File: config.mk
export PLATFORM = ihp-sg13g2
export DESIGN_NAME = booth_controller
export DESIGN_NICKNAME = d
export VERILOG_FILES = /design/src/rtl/booth_controller.sv
export SDC_FILE = /design/constraint.sdc
export NUM_CORES = 1
export LEC_CHECK = 0
export BUFFER_PORTS_ARGS = -buffer_cell sg13g2_buf_4
export CAP_MARGIN = 25
export CORE_AREA = 18 18 81 84
export CTS_BUF_LIST = sg13g2_buf_2
export CTS_CLUSTER_SIZE = 5
export DETAILED_ROUTE_END_ITERATION = 10
export DIE_AREA = 0 0 99 102
export PLACE_DENSITY = 0.64
export SETUP_SLACK_MARGIN = 0.15
export SLEW_MARGIN = 30
export SYNTH_ARGS = -nofsm -noshare
export SYNTH_HDL_FRONTEND = slang
export SYNTH_SLANG_ARGS = --single-unit
File: constraint.sdc
create_clock -name i_clk -period 1.5 [get_ports i_clk]
set_input_delay 0.3 -clock i_clk [delete_from_list [all_inputs] [get_ports i_clk]]
set_output_delay 0.3 -clock i_clk [all_outputs]
set_load 0.05 [all_outputs]
File: src/rtl/booth_controller.sv
// booth_controller: sequencing FSM for a radix-2 Booth multiplier datapath.
// Issues load/enable strobes to the operand registers, clears the accumulator,
// then alternates WIDTH evaluate/shift iterations and pulses done.
//
// Ports:
//   i_clk             rising-edge clock
//   i_reset           asynchronous active-high reset
//   i_start           request a multiplication (sampled in IDLE only)
//   i_abort           synchronous cancel, honoured in any non-IDLE state
//   i_q0, i_qm1       multiplier LSB and Booth extra bit Q(-1)
//   o_ld_a, o_ld_b    operand register load strobes
//   o_en_a, o_en_b    operand register output enables
//   o_clr_acc         clear accumulator and Q(-1)
//   o_add, o_sub      accumulator +=/-= multiplicand (EVAL only, combinational)
//   o_shift           arithmetic right shift of {acc, Q, Q(-1)}
//   o_busy            high in every state except IDLE
//   o_done            one-cycle pulse when the product is valid
//   o_iter            remaining iterations
module booth_controller #(
  parameter  int unsigned WIDTH = 16,
  localparam int unsigned CW    = $clog2(WIDTH + 1)
) (
  input  logic          i_clk,
  input  logic          i_reset,
  input  logic          i_start,
  input  logic          i_abort,
  input  logic          i_q0,
  input  logic          i_qm1,
  output logic          o_ld_a,
  output logic          o_ld_b,
  output logic          o_en_a,
  output logic          o_en_b,
  output logic          o_clr_acc,
  output logic          o_add,
  output logic          o_sub,
  output logic          o_shift,
  output logic          o_busy,
  output logic          o_done,
  output logic [CW-1:0] o_iter
);

  typedef enum logic [2:0] {
    S_IDLE,
    S_LOAD,
    S_XFER,
    S_INIT,
    S_EVAL,
    S_SHIFT,
    S_DONE
  } state_t;

  state_t        r_state;
  logic          r_ld;
  logic          r_en;
  logic          r_clr;
  logic          r_shift;
  logic          r_busy;
  logic          r_done;
  logic [CW-1:0] r_iter;
  logic          w_eval;

  // State and Moore outputs: each transition registers the strobes of the
  // state being entered, so the strobes line up exactly with the state.
  always_ff @(posedge i_clk or posedge i_reset) begin
    if (i_reset) begin
      r_state <= S_IDLE;
      r_ld    <= 1'b0;
      r_en    <= 1'b0;
      r_clr   <= 1'b0;
      r_shift <= 1'b0;
      r_busy  <= 1'b0;
      r_done  <= 1'b0;
      r_iter  <= '0;
    end else begin
      r_ld    <= 1'b0;
      r_en    <= 1'b0;
      r_clr   <= 1'b0;
      r_shift <= 1'b0;
      r_done  <= 1'b0;
      // abort outranks every other transition, including SHIFT->DONE
      if (r_state != S_IDLE && i_abort) begin
        r_state <= S_IDLE;
        r_busy  <= 1'b0;
        r_iter  <= '0;
      end else begin
        case (r_state)
          S_IDLE: begin
            if (i_start) begin
              r_state <= S_LOAD;
              r_ld    <= 1'b1;
              r_busy  <= 1'b1;
            end
          end
          S_LOAD: begin
            r_state <= S_XFER;
            r_en    <= 1'b1;
          end
          S_XFER: begin
            r_state <= S_INIT;
            r_clr   <= 1'b1;
          end
          S_INIT: begin
            r_state <= S_EVAL;
            r_iter  <= CW'(WIDTH);
          end
          S_EVAL: begin
            r_state <= S_SHIFT;
            r_shift <= 1'b1;
          end
          S_SHIFT: begin
            r_iter <= r_iter - CW'(1);
            if (r_iter == CW'(1)) begin
              r_state <= S_DONE;
              r_done  <= 1'b1;
            end else begin
              r_state <= S_EVAL;
            end
          end
          S_DONE: begin
            r_state <= S_IDLE;
            r_busy  <= 1'b0;
          end
          default: begin
            r_state <= S_IDLE;
            r_busy  <= 1'b0;
          end
        endcase
      end
    end
  end

  // Booth recoding of {q0, qm1}: 10 -> subtract, 01 -> add, else neither
  assign w_eval = (r_state == S_EVAL);
  assign o_sub  = w_eval &  i_q0 & ~i_qm1;
  assign o_add  = w_eval & ~i_q0 &  i_qm1;

  assign o_ld_a    = r_ld;
  assign o_ld_b    = r_ld;
  assign o_en_a    = r_en;
  assign o_en_b    = r_en;
  assign o_clr_acc = r_clr;
  assign o_shift   = r_shift;
  assign o_busy    = r_busy;
  assign o_done    = r_done;
  assign o_iter    = r_iter;

endmodule

==> results of run 1 <==
[sequential cells by signal, indices dropped and copies added (netlist names)]
register,flops
o_ld_a,1
r_state,3
o_iter,5
o_shift,1
o_done,1
o_en_a,1
o_busy,1
o_clr_acc,1
[worst max-delay path, stage by stage, from the launching register on]
cell	delay, ns
dfrbpq_1	0.25
nand2b_1	0.16
nor4_1	0.15
buf_4	0.18
[power by group]
| part | internal (uW) | total, uW | switching [uW] |
|---|---|---|---|
| Combinational | 229 | 592 | 364 |
| Clock | 40.4 | 116 | 75.3 |
| Sequential | 639 | 706 | 66.7 |
| Total | 908 | 1410 | 506 |
[cells by family (layout without fill, tap and decap cells)]
kind of cell,count (synthesis),in the layout,synth area share [%]
buf+inv,15,38,9.59
flops,14,14,49.0
simple gates,41,41,26.9
xor+xnor,1,1,1.04
compound gates,20,20,13.5
[worst min-delay path by stage]
| stage | start | to | slack [ns] |
|---|---|---|---|
| 2_1_floorplan | r_state[1]$_DFFE_PP0P_ | o_ld_a$_DFF_PP0_ | 0.37 |
| 3_3_place_gp | o_busy$_DFFE_PP0P_ | o_busy$_DFFE_PP0P_ | 0.29 |
| 3_5_place_dp | o_busy$_DFFE_PP0P_ | o_busy$_DFFE_PP0P_ | 0.30 |
| 4_1_cts | i_abort | o_iter[0]$_DFFE_PP0P_ | 0.29 |
| 5_1_grt | i_abort | o_iter[0]$_DFFE_PP0P_ | 0.30 |
| 6_report | i_abort | o_iter[0]$_DFFE_PP0P_ | 0.30 |
[per-stage QoR]
stage          area (um^2)  instances  utilization, %
4_1_cts               1680        114            41.9
3_3_place_gp          1650        111            41.2
5_1_grt               1680        114            41.9
2_1_floorplan         1400         91               -
3_5_place_dp          1650        111            41.2
6_report              1680        114            41.9
[final cells by class]
class | instances | area share, %
flip-flops and latches | 14 | 40.8
clock buffers | 3 | 1.62
inverters | 7 | 2.27
multi-input cells | 62 | 34.6
repair buffers | 28 | 20.7
[placed cells by master, fill, tap and decap left out]
cell       n
nor2b_1    1
nand4_1    2
nand3_1    1
xnor2_1    1
a21o_1     1
nand2b_2   1
nor2_1     7
nand2_1    8
nor4_1     3
buf_1      8
inv_1      7
nor3_1     5
o21ai_1   11
or4_1      1
a21oi_1    6
a22oi_1    2
nor4_2     1
buf_4     20
and2_1     2
nand2b_1   9
dfrbpq_1  14
buf_2      3
[per-layer routing]
metal,vias to the layer above,wire [um],track usage (%)
Metal5,-,0,0
Metal4,0,54,0
Metal3,14,1120,5.87
Metal2,285,1460,10.4
Metal1,366,-,-
==> flow_metrics.tcl, run 1 <==
set metrics [dict create \
    status "complete, no violations" \
    nets 122 \
    end_kind "primary output" \
    multi_input_area_um2 581 \
    worst_slew_pin_slew_ns 0.235 \
    synthFlopType "dfrbpq_1" \
    h-tree-depth 1 \
    track_usage_pct 3.95 \
    crit_arrival_ns 0.92 \
    drive_gt1_share_pct 21.9 \
    finClkSkew_ns 0.00507 \
    finalSetupViolations 0 \
    power_density_mw_per_mm2 841 \
    yosys_warnings 1 \
    r2r_end "o_iter[3]$_DFFE_PP0P_" \
    die_w_um 99 \
    clkSinkCount 14 \
    relSlewSlack_pct 90.6 \
    grt_overflow 0 \
    fin_tns_setup_ns 0 \
    yosys-top-cells-count "14 x dfrbpq_1, 11 x o21ai_1, 9 x nand2b_1" \
    ioPinCount 21 \
    cts_tree "done" \
    antenna_found_initial 0 \
    start_util_pct 34.9 \
    dp_hpwl_mm 2.13 \
    drv_fanout 0 \
    antenna_cells 0 \
    synth_nets 97 \
    area_growth_pct 19.9 \
    whs_ns 0.299 \
    design.core.area_mm2 0.00401 \
    post-route-min-period_ns 1.22 \
    holdPathStages 2 \
    taps 0 \
    route.antenna.remaining_nets 0 \
    drc 0 \
    vias 665 \
    crit_type "flip-flop to primary output" \
    wl_per_cell_um 23.2 \
    yosysMostFrequentCell "dfrbpq_1" \
    drt_iter0_drc 89 \
    ys_types 22 \
    first_global_vias 685 \
    cp_max_fo 8 \
    r2r_slack_ns 0.43 \
    rows 17 \
    routed_wl_mm 2.64 \
    endpoint "o_sub" \
    post-cts-setup-buffers 0 \
    synth_seq_cells 14 \
    rsz0062_at_grt "no" \
    numCtsBuffers 3 \
    gp_congestion 0.458 \
    max_clock_freq_mhz 823 \
    first_pass_iters 4 \
    syn_inst 91 \
    ctsHoldBuffers 0 \
    clk_pin_slew_ns 0.08 \
    grt_pass1_wl_mm 4.37 \
    synth_top_area_share_pct 49.0 \
    synthTopCellsByArea "dfrbpq_1 49%, o21ai_1 7.1%, nand2b_1 5.8%, nand2_1 4.1%, a21oi_1 3.9%" \
    p_leak_uw 0.154 \
    grt_max_degree 9 \
    port_buffers 20 \
    synth_top_cell_by_area "dfrbpq_1" \
    nFillCells 256 \
    cts-root-buf "buf_2" \
    dp_slack_ns 0.451 \
    drv_slew 0 \
    hp-class "input pin to flip-flop" \
    clkLatencyLatePin_ns 0.18 \
    timing.final.ws_setup_ns 0.284 \
    start_kind "flip-flop" \
    clk_path_buf_depth 2 \
    syn_area_mm2 0.00140 \
    synth.avg_cell_area_um2 15.4 \
    crit_required_ns 1.20 \
    max_cap_violations 0 \
    vdd_drop_max_mv 5.67 \
    viasPerCell 5.83 \
    r2r-start "r_state[1]$_DFFE_PP0P_" \
    synth_seq_area_share_pct 49.0 \
    timing.final.crit_share_pct 81.0 \
    finalPower_uw 1410 \
    reg2reg_depth 5 \
    seqCellArea_um2 686 \
    die-area_mm2 0.0101 \
    finalHoldViolations 0 \
    startpoint "r_state[1]$_DFFE_PP0P_" \
    die_height_um 102 \
    cts.repair.resized 0 \
]
No activity file was read; power rests on OpenSTA's default activity.
==> run 2: changes to the inputs <==
==> constraint.sdc (replaced) <==
create_clock -name i_clk -period 1.25 [get_ports i_clk]
set_input_delay 0.25 -clock i_clk [delete_from_list [all_inputs] [get_ports i_clk]]
set_output_delay 0.25 -clock i_clk [all_outputs]
set_load 0.05 [all_outputs]
==> run 2 against run 1 <==
  * Total power grew 21%
  * Die area unchanged
  * Combinational power rose by 22%
  * Register-to-register slack worse by 0.14 ns
==> flow_metrics.tcl, run 2 (synthesis results as in run 1) <==
set metrics [dict create \
    drc 0 \
    fin_util_pct 43.7 \
    max_clock_freq_mhz 949 \
    clkSinkCount 14 \
    gp_congestion 0.459 \
    dp_hpwl_mm 2.01 \
    area_growth_pct 25.1 \
    taps 0 \
    worst_slew_pin_slew_ns 0.206 \
    crit_required_ns 1.00 \
    r2r_end "o_iter[1]$_DFFE_PP0P_" \
    r2r-start "r_state[1]$_DFFE_PP0P_" \
    port_buffers 20 \
    crit_path_cell_trace "nand2b_2 > nor4_2 > buf_8" \
    relSlewSlack_pct 91.8 \
    die_w_um 99 \
    nets 125 \
    rows 17 \
    die_height_um 102 \
    power_density_mw_per_mm2 979 \
    largest_reg_flops 5 \
    cts_tree "done" \
    reg2reg_depth 5 \
    ioPinCount 21 \
    grt_overflow 0 \
    crit_arrival_ns 0.80 \
    first_pass_iters 4 \
    max_cap_violations 0 \
    end_kind "primary output" \
    die-area_mm2 0.0101 \
    p_leak_uw 0.151 \
    vias 686 \
    endpoint "o_add" \
    drive_gt1_share_pct 26.5 \
    clkLatencyLatePin_ns 0.17 \
    drt_iter0_drc 26 \
    cts-root-buf "buf_2" \
    status "complete, no violations" \
    wl_per_cell_um 21.4 \
    start_kind "flip-flop" \
    clk_path_buf_depth 2 \
    cpMaxStageDelayCell "dfrbpq_2" \
    numCtsBuffers 3 \
    crit_type "flip-flop to primary output" \
    mostFrequentLayoutCells "18 x buf_4, 12 x dfrbpq_1, 11 x o21ai_1" \
    clk_pin_slew_ns 0.08 \
    post-route-min-period_ns 1.05 \
    timing.final.crit_share_pct 84.3 \
    startpoint "r_state[1]$_DFFE_PP0P_" \
    finalSetupViolations 0 \
    design.core.area_mm2 0.00401 \
    rsz0062_at_grt "yes" \
    start_util_pct 34.9 \
    antenna_cells 0 \
    mostFrequentLayoutCell "buf_4" \
    finalHoldViolations 0 \
    cp_max_fo 7 \
    route.antenna.remaining_nets 0 \
    antenna_found_initial 0 \
    first_global_vias 709 \
    r2r_slack_ns 0.29 \
    dp_slack_ns 0.268 \
    hp-class "input pin to flip-flop" \
    ctsHoldBuffers 0 \
    grt_max_degree 9 \
    track_usage_pct 3.78 \
    h-tree-depth 1 \
    grt_pass1_wl_mm 4.30 \
    drv_fanout 0 \
    finClkSkew_ns 0.00718 \
    drv_slew 0 \
    routed_wl_mm 2.50 \
    vdd_drop_max_mv 4.17 \
    slowest_delay_ns 0.23 \
    viasPerCell 5.86 \
    timing.final.ws_setup_ns 0.196 \
]
==> run 2: changes by cell type in the layout (fill, tap and decap cells not counted), sizes merged <==
cell | previous run | this run
buf | 31 | 34
==> run 2: final cells by class <==
type | count | area, um^2
clock buffer | 3 | 27.2
fill | 245 | 2260
inverter | 7 | 38.1
multi-input combinational | 62 | 608
sequential | 14 | 689
timing repair buffer | 31 | 390
==> run 2: worst min path at each step <==
| stage | start | endpoint | depth (start not counted) |
|---|---|---|---|
| floorplan | i_start | o_ld_a$_DFF_PP0_ | 2 |
| global placement | o_busy$_DFFE_PP0P_ | o_busy$_DFFE_PP0P_ | 2 |
| detailed placement | o_busy$_DFFE_PP0P_ | o_busy$_DFFE_PP0P_ | 2 |
| CTS | i_abort | o_iter[0]$_DFFE_PP0P_ | 2 |
| global route | i_abort | o_iter[0]$_DFFE_PP0P_ | 2 |
| finish | i_abort | o_iter[0]$_DFFE_PP0P_ | 2 |
==> run 2: timing repair <==
item	4_1_cts	5_1_grt
gates resized for setup	2	5
endpoints found under the setup margin	2	2
setup buffers	1	0
cloned	0	0
==> run 2: layer usage <==
metal	vias up	global-route usage, %	routed length, um
Metal2	311	9.07	1360
Metal5	-	0	0
Metal4	0	0	8
Metal3	4	6.28	1140
Metal1	371	-	-
==> run 2: through the flow <==
stage               instance area (um^2)  TNS [ns]  std cells  hold slack [ns]  total power (uW)
floorplan                           1400    -0.188         91            0.363              1390
global placement                    1670         0        113            0.293              1570
detailed placement                  1670         0        113            0.296              1580
CTS                                 1710         0        117            0.243              1710
global route                        1750         0        117            0.257              1820
finish                              1750         0        117            0.252              1720
==> run 2: power by group <==
group / switching, uW / total [uW] / internal [uW]
clock network: 82.3 / 131 / 48.3
registers: 93.2 / 865 / 771
logic: 430 / 721 / 291
total: 605 / 1720 / 1110
==> run 2: worst max-delay path, delay by kind of cell, from the launching register on <==
family	cells	cell delay, ns
DFF	1	0.23
buffers and inverters	1	0.13
and+or+nand+nor	2	0.28
==> run 3: changes to the inputs <==
--- a/config.mk
+++ b/config.mk
@@ -12,7 +12,7 @@
 export CTS_CLUSTER_SIZE = 5
 export DETAILED_ROUTE_END_ITERATION = 10
 export DIE_AREA = 0 0 99 102
-export PLACE_DENSITY = 0.64
+export PLACE_DENSITY = 0.67
 export SETUP_SLACK_MARGIN = 0.15
 export SLEW_MARGIN = 30
 export SYNTH_ARGS = -nofsm -noshare
==> constraint.sdc (replaced) <==
create_clock -name i_clk -period 0.8 [get_ports i_clk]
set_input_delay 0.16 -clock i_clk [delete_from_list [all_inputs] [get_ports i_clk]]
set_output_delay 0.16 -clock i_clk [all_outputs]
set_load 0.05 [all_outputs]
==> run 3 against run 2 <==
  * The run now ends with setup timing unresolved
  * Clock skew is 0.0069 ns lower
  * Worst setup slack worse by 0.43 ns
  * Critical path depth is 4 higher
  * Largest power group is now combinational cells
  * Total power is 110% higher
  * Critical path type is now flip-flop to flip-flop
  * Routed wire length is 35% higher
  * Largest cell class is now non-clock buffers
  * Cell area is 34% higher
  * Non-clock buffer count is 29 higher
==> flow_metrics.tcl, run 3 (synthesis results as in run 1) <==
set metrics [dict create \
    status "finished with violations" \
    violations "setup timing" \
    clk_pin_slew_ns 0.08 \
    numCtsBuffers 3 \
    cp_max_fo 3 \
    gp_congestion 0.492 \
    max_clock_freq_mhz 970 \
    drive_gt1_share_pct 47.6 \
    antenna_cells 0 \
    first_pass_iters 4 \
    dp_hpwl_mm 2.29 \
    r2r_end "o_iter[4]$_DFFE_PP0P_" \
    rsz0062_at_grt "yes" \
    reg2reg_depth 7 \
    ioPinCount 21 \
    vdd_drop_max_mv 7.79 \
    clk_path_buf_depth 2 \
    gr-usage-metal3_pct 6.58 \
    drv_fanout 0 \
    nFillCells 204 \
    end_kind "flip-flop" \
    instances_no_fill 147 \
    seqCellArea_um2 706 \
    track_usage_pct 4.90 \
    first_global_vias 838 \
    antenna_found_initial 0 \
    grt_max_degree 9 \
    die_height_um 102 \
    max_cap_violations 0 \
    port_buffers 20 \
    r2r_slack_ns -0.23 \
    ctsHoldBuffers 0 \
    finalHoldViolations 0 \
    mostFrequentLayoutCell "buf_1" \
    area_growth_pct 67.4 \
    drc 0 \
    cts_tree "done" \
    r2r-start "r_state[1]$_DFFE_PP0P_" \
    fin_area_mm2 0.00234 \
    finClkSkew_ns 0.000245 \
    worst_slew_pin_slew_ns 0.191 \
    cts-root-buf "buf_2" \
    place_area_mm2 0.00181 \
    relSlewSlack_pct 92.4 \
    placed_cells 125 \
    use_metal2_pct 13.5 \
    startpoint "r_state[1]$_DFFE_PP0P_" \
    power_density_mw_per_mm2 1520 \
    routed_wl_mm 3.37 \
    taps 0 \
    grt_overflow 0 \
    crit_arrival_ns 1.11 \
    endpoint "o_iter[4]$_DFFE_PP0P_" \
    start_kind "flip-flop" \
    crit_type "flip-flop to flip-flop" \
    clkLatencyLatePin_ns 0.18 \
    largest_reg_flops 5 \
    multi_input_area_um2 673 \
    grt.busiest_layer "Metal2" \
    post-route-min-period_ns 1.03 \
    p_leak_uw 0.130 \
    whs_ns 0.142 \
    gr-usage-metal4_pct 0.235 \
    grt_pass1_wl_mm 5.38 \
    die-area_mm2 0.0101 \
    drv_slew 0 \
    wl_per_cell_um 22.9 \
    viasPerCell 5.51 \
    route.antenna.remaining_nets 0 \
    h-tree-depth 1 \
    crit_required_ns 0.87 \
    drt_iter0_drc 90 \
    start_util_pct 34.9 \
    mostFrequentLayoutCells "24 x buf_1, 19 x buf_8, 12 x buf_2" \
    nets 154 \
    design.core.area_mm2 0.00401 \
    hp-class "input pin to flip-flop" \
    rows 17 \
    timing.final.crit_share_pct 129 \
    fin_util_pct 58.5 \
    finalSetupViolations 16 \
    die_w_um 99 \
    clkSinkCount 14 \
    vias 810 \
    timing.final.ws_setup_ns -0.231 \
]
run 3: cell types whose count changed in the layout (fill, tap and decap cells not counted), sizes merged:
cell  delta
buf     +30
run 3: how the worst min path moves through the flow:
| stage | start | to | slack [ns] | cells after the start |
|---|---|---|---|---|
| 2_1_floorplan | i_start | o_ld_a$_DFF_PP0_ | 0.27 | 2 |
| 3_3_place_gp | o_busy$_DFFE_PP0P_ | o_busy$_DFFE_PP0P_ | 0.30 | 2 |
| 3_5_place_dp | o_busy$_DFFE_PP0P_ | o_busy$_DFFE_PP0P_ | 0.30 | 2 |
| 4_1_cts | i_abort | o_shift$_DFF_PP0_ | 0.13 | 2 |
| 5_1_grt | i_abort | o_shift$_DFF_PP0_ | 0.12 | 2 |
| 6_report | i_abort | r_state[1]$_DFFE_PP0P_ | 0.14 | 2 |
run 3: worst max-delay path, stage by stage, from the launching register on:
cell and delay, ns:
dfrbpq_2 0.21, buf_1 0.07, buf_1 0.07, nand2b_2 0.12
nor4_2 0.17, buf_1 0.13, and2_1 0.10, o21ai_1 0.06
run 3: routing by layer:
layer   wire [um]  up-vias
Metal4        175        0
Metal1          -      432
Metal3       1290       31
Metal2       1900      347
Metal5          0        -
run 3: repair_timing:
action / CTS / global route
pin swaps: 6 / 4
endpoints found under the setup margin: 29 / 29
gates cloned: 0 / 0
setup buffers: 16 / 2
resized for setup: 35 / 18
run 3: power by group:
part,switching (uW),internal [uW],total [uW]
sequential,122,1230,1350
combinational,930,1040,1970
clock,150,99.5,249
total,1200,2370,3570
run 3: cell type report:
type / count / share of cell area (%)
timing repair buffer: 60 / 37.8
sequential: 14 / 30.1
multi-input combinational: 62 / 28.7
inverter: 7 / 1.78
clock buffer: 4 / 1.55
run 3: metrics by stage:
stage	total power (uW)	worst slack, ns	setup TNS, ns
floorplan	2270	-0.182	-0.338
global placement	2590	-0.0372	-0.172
detailed placement	2640	-0.0981	-0.337
CTS	3440	-0.180	-1.28
global route	3740	-0.289	-3.16
finish	3570	-0.231	-2.26
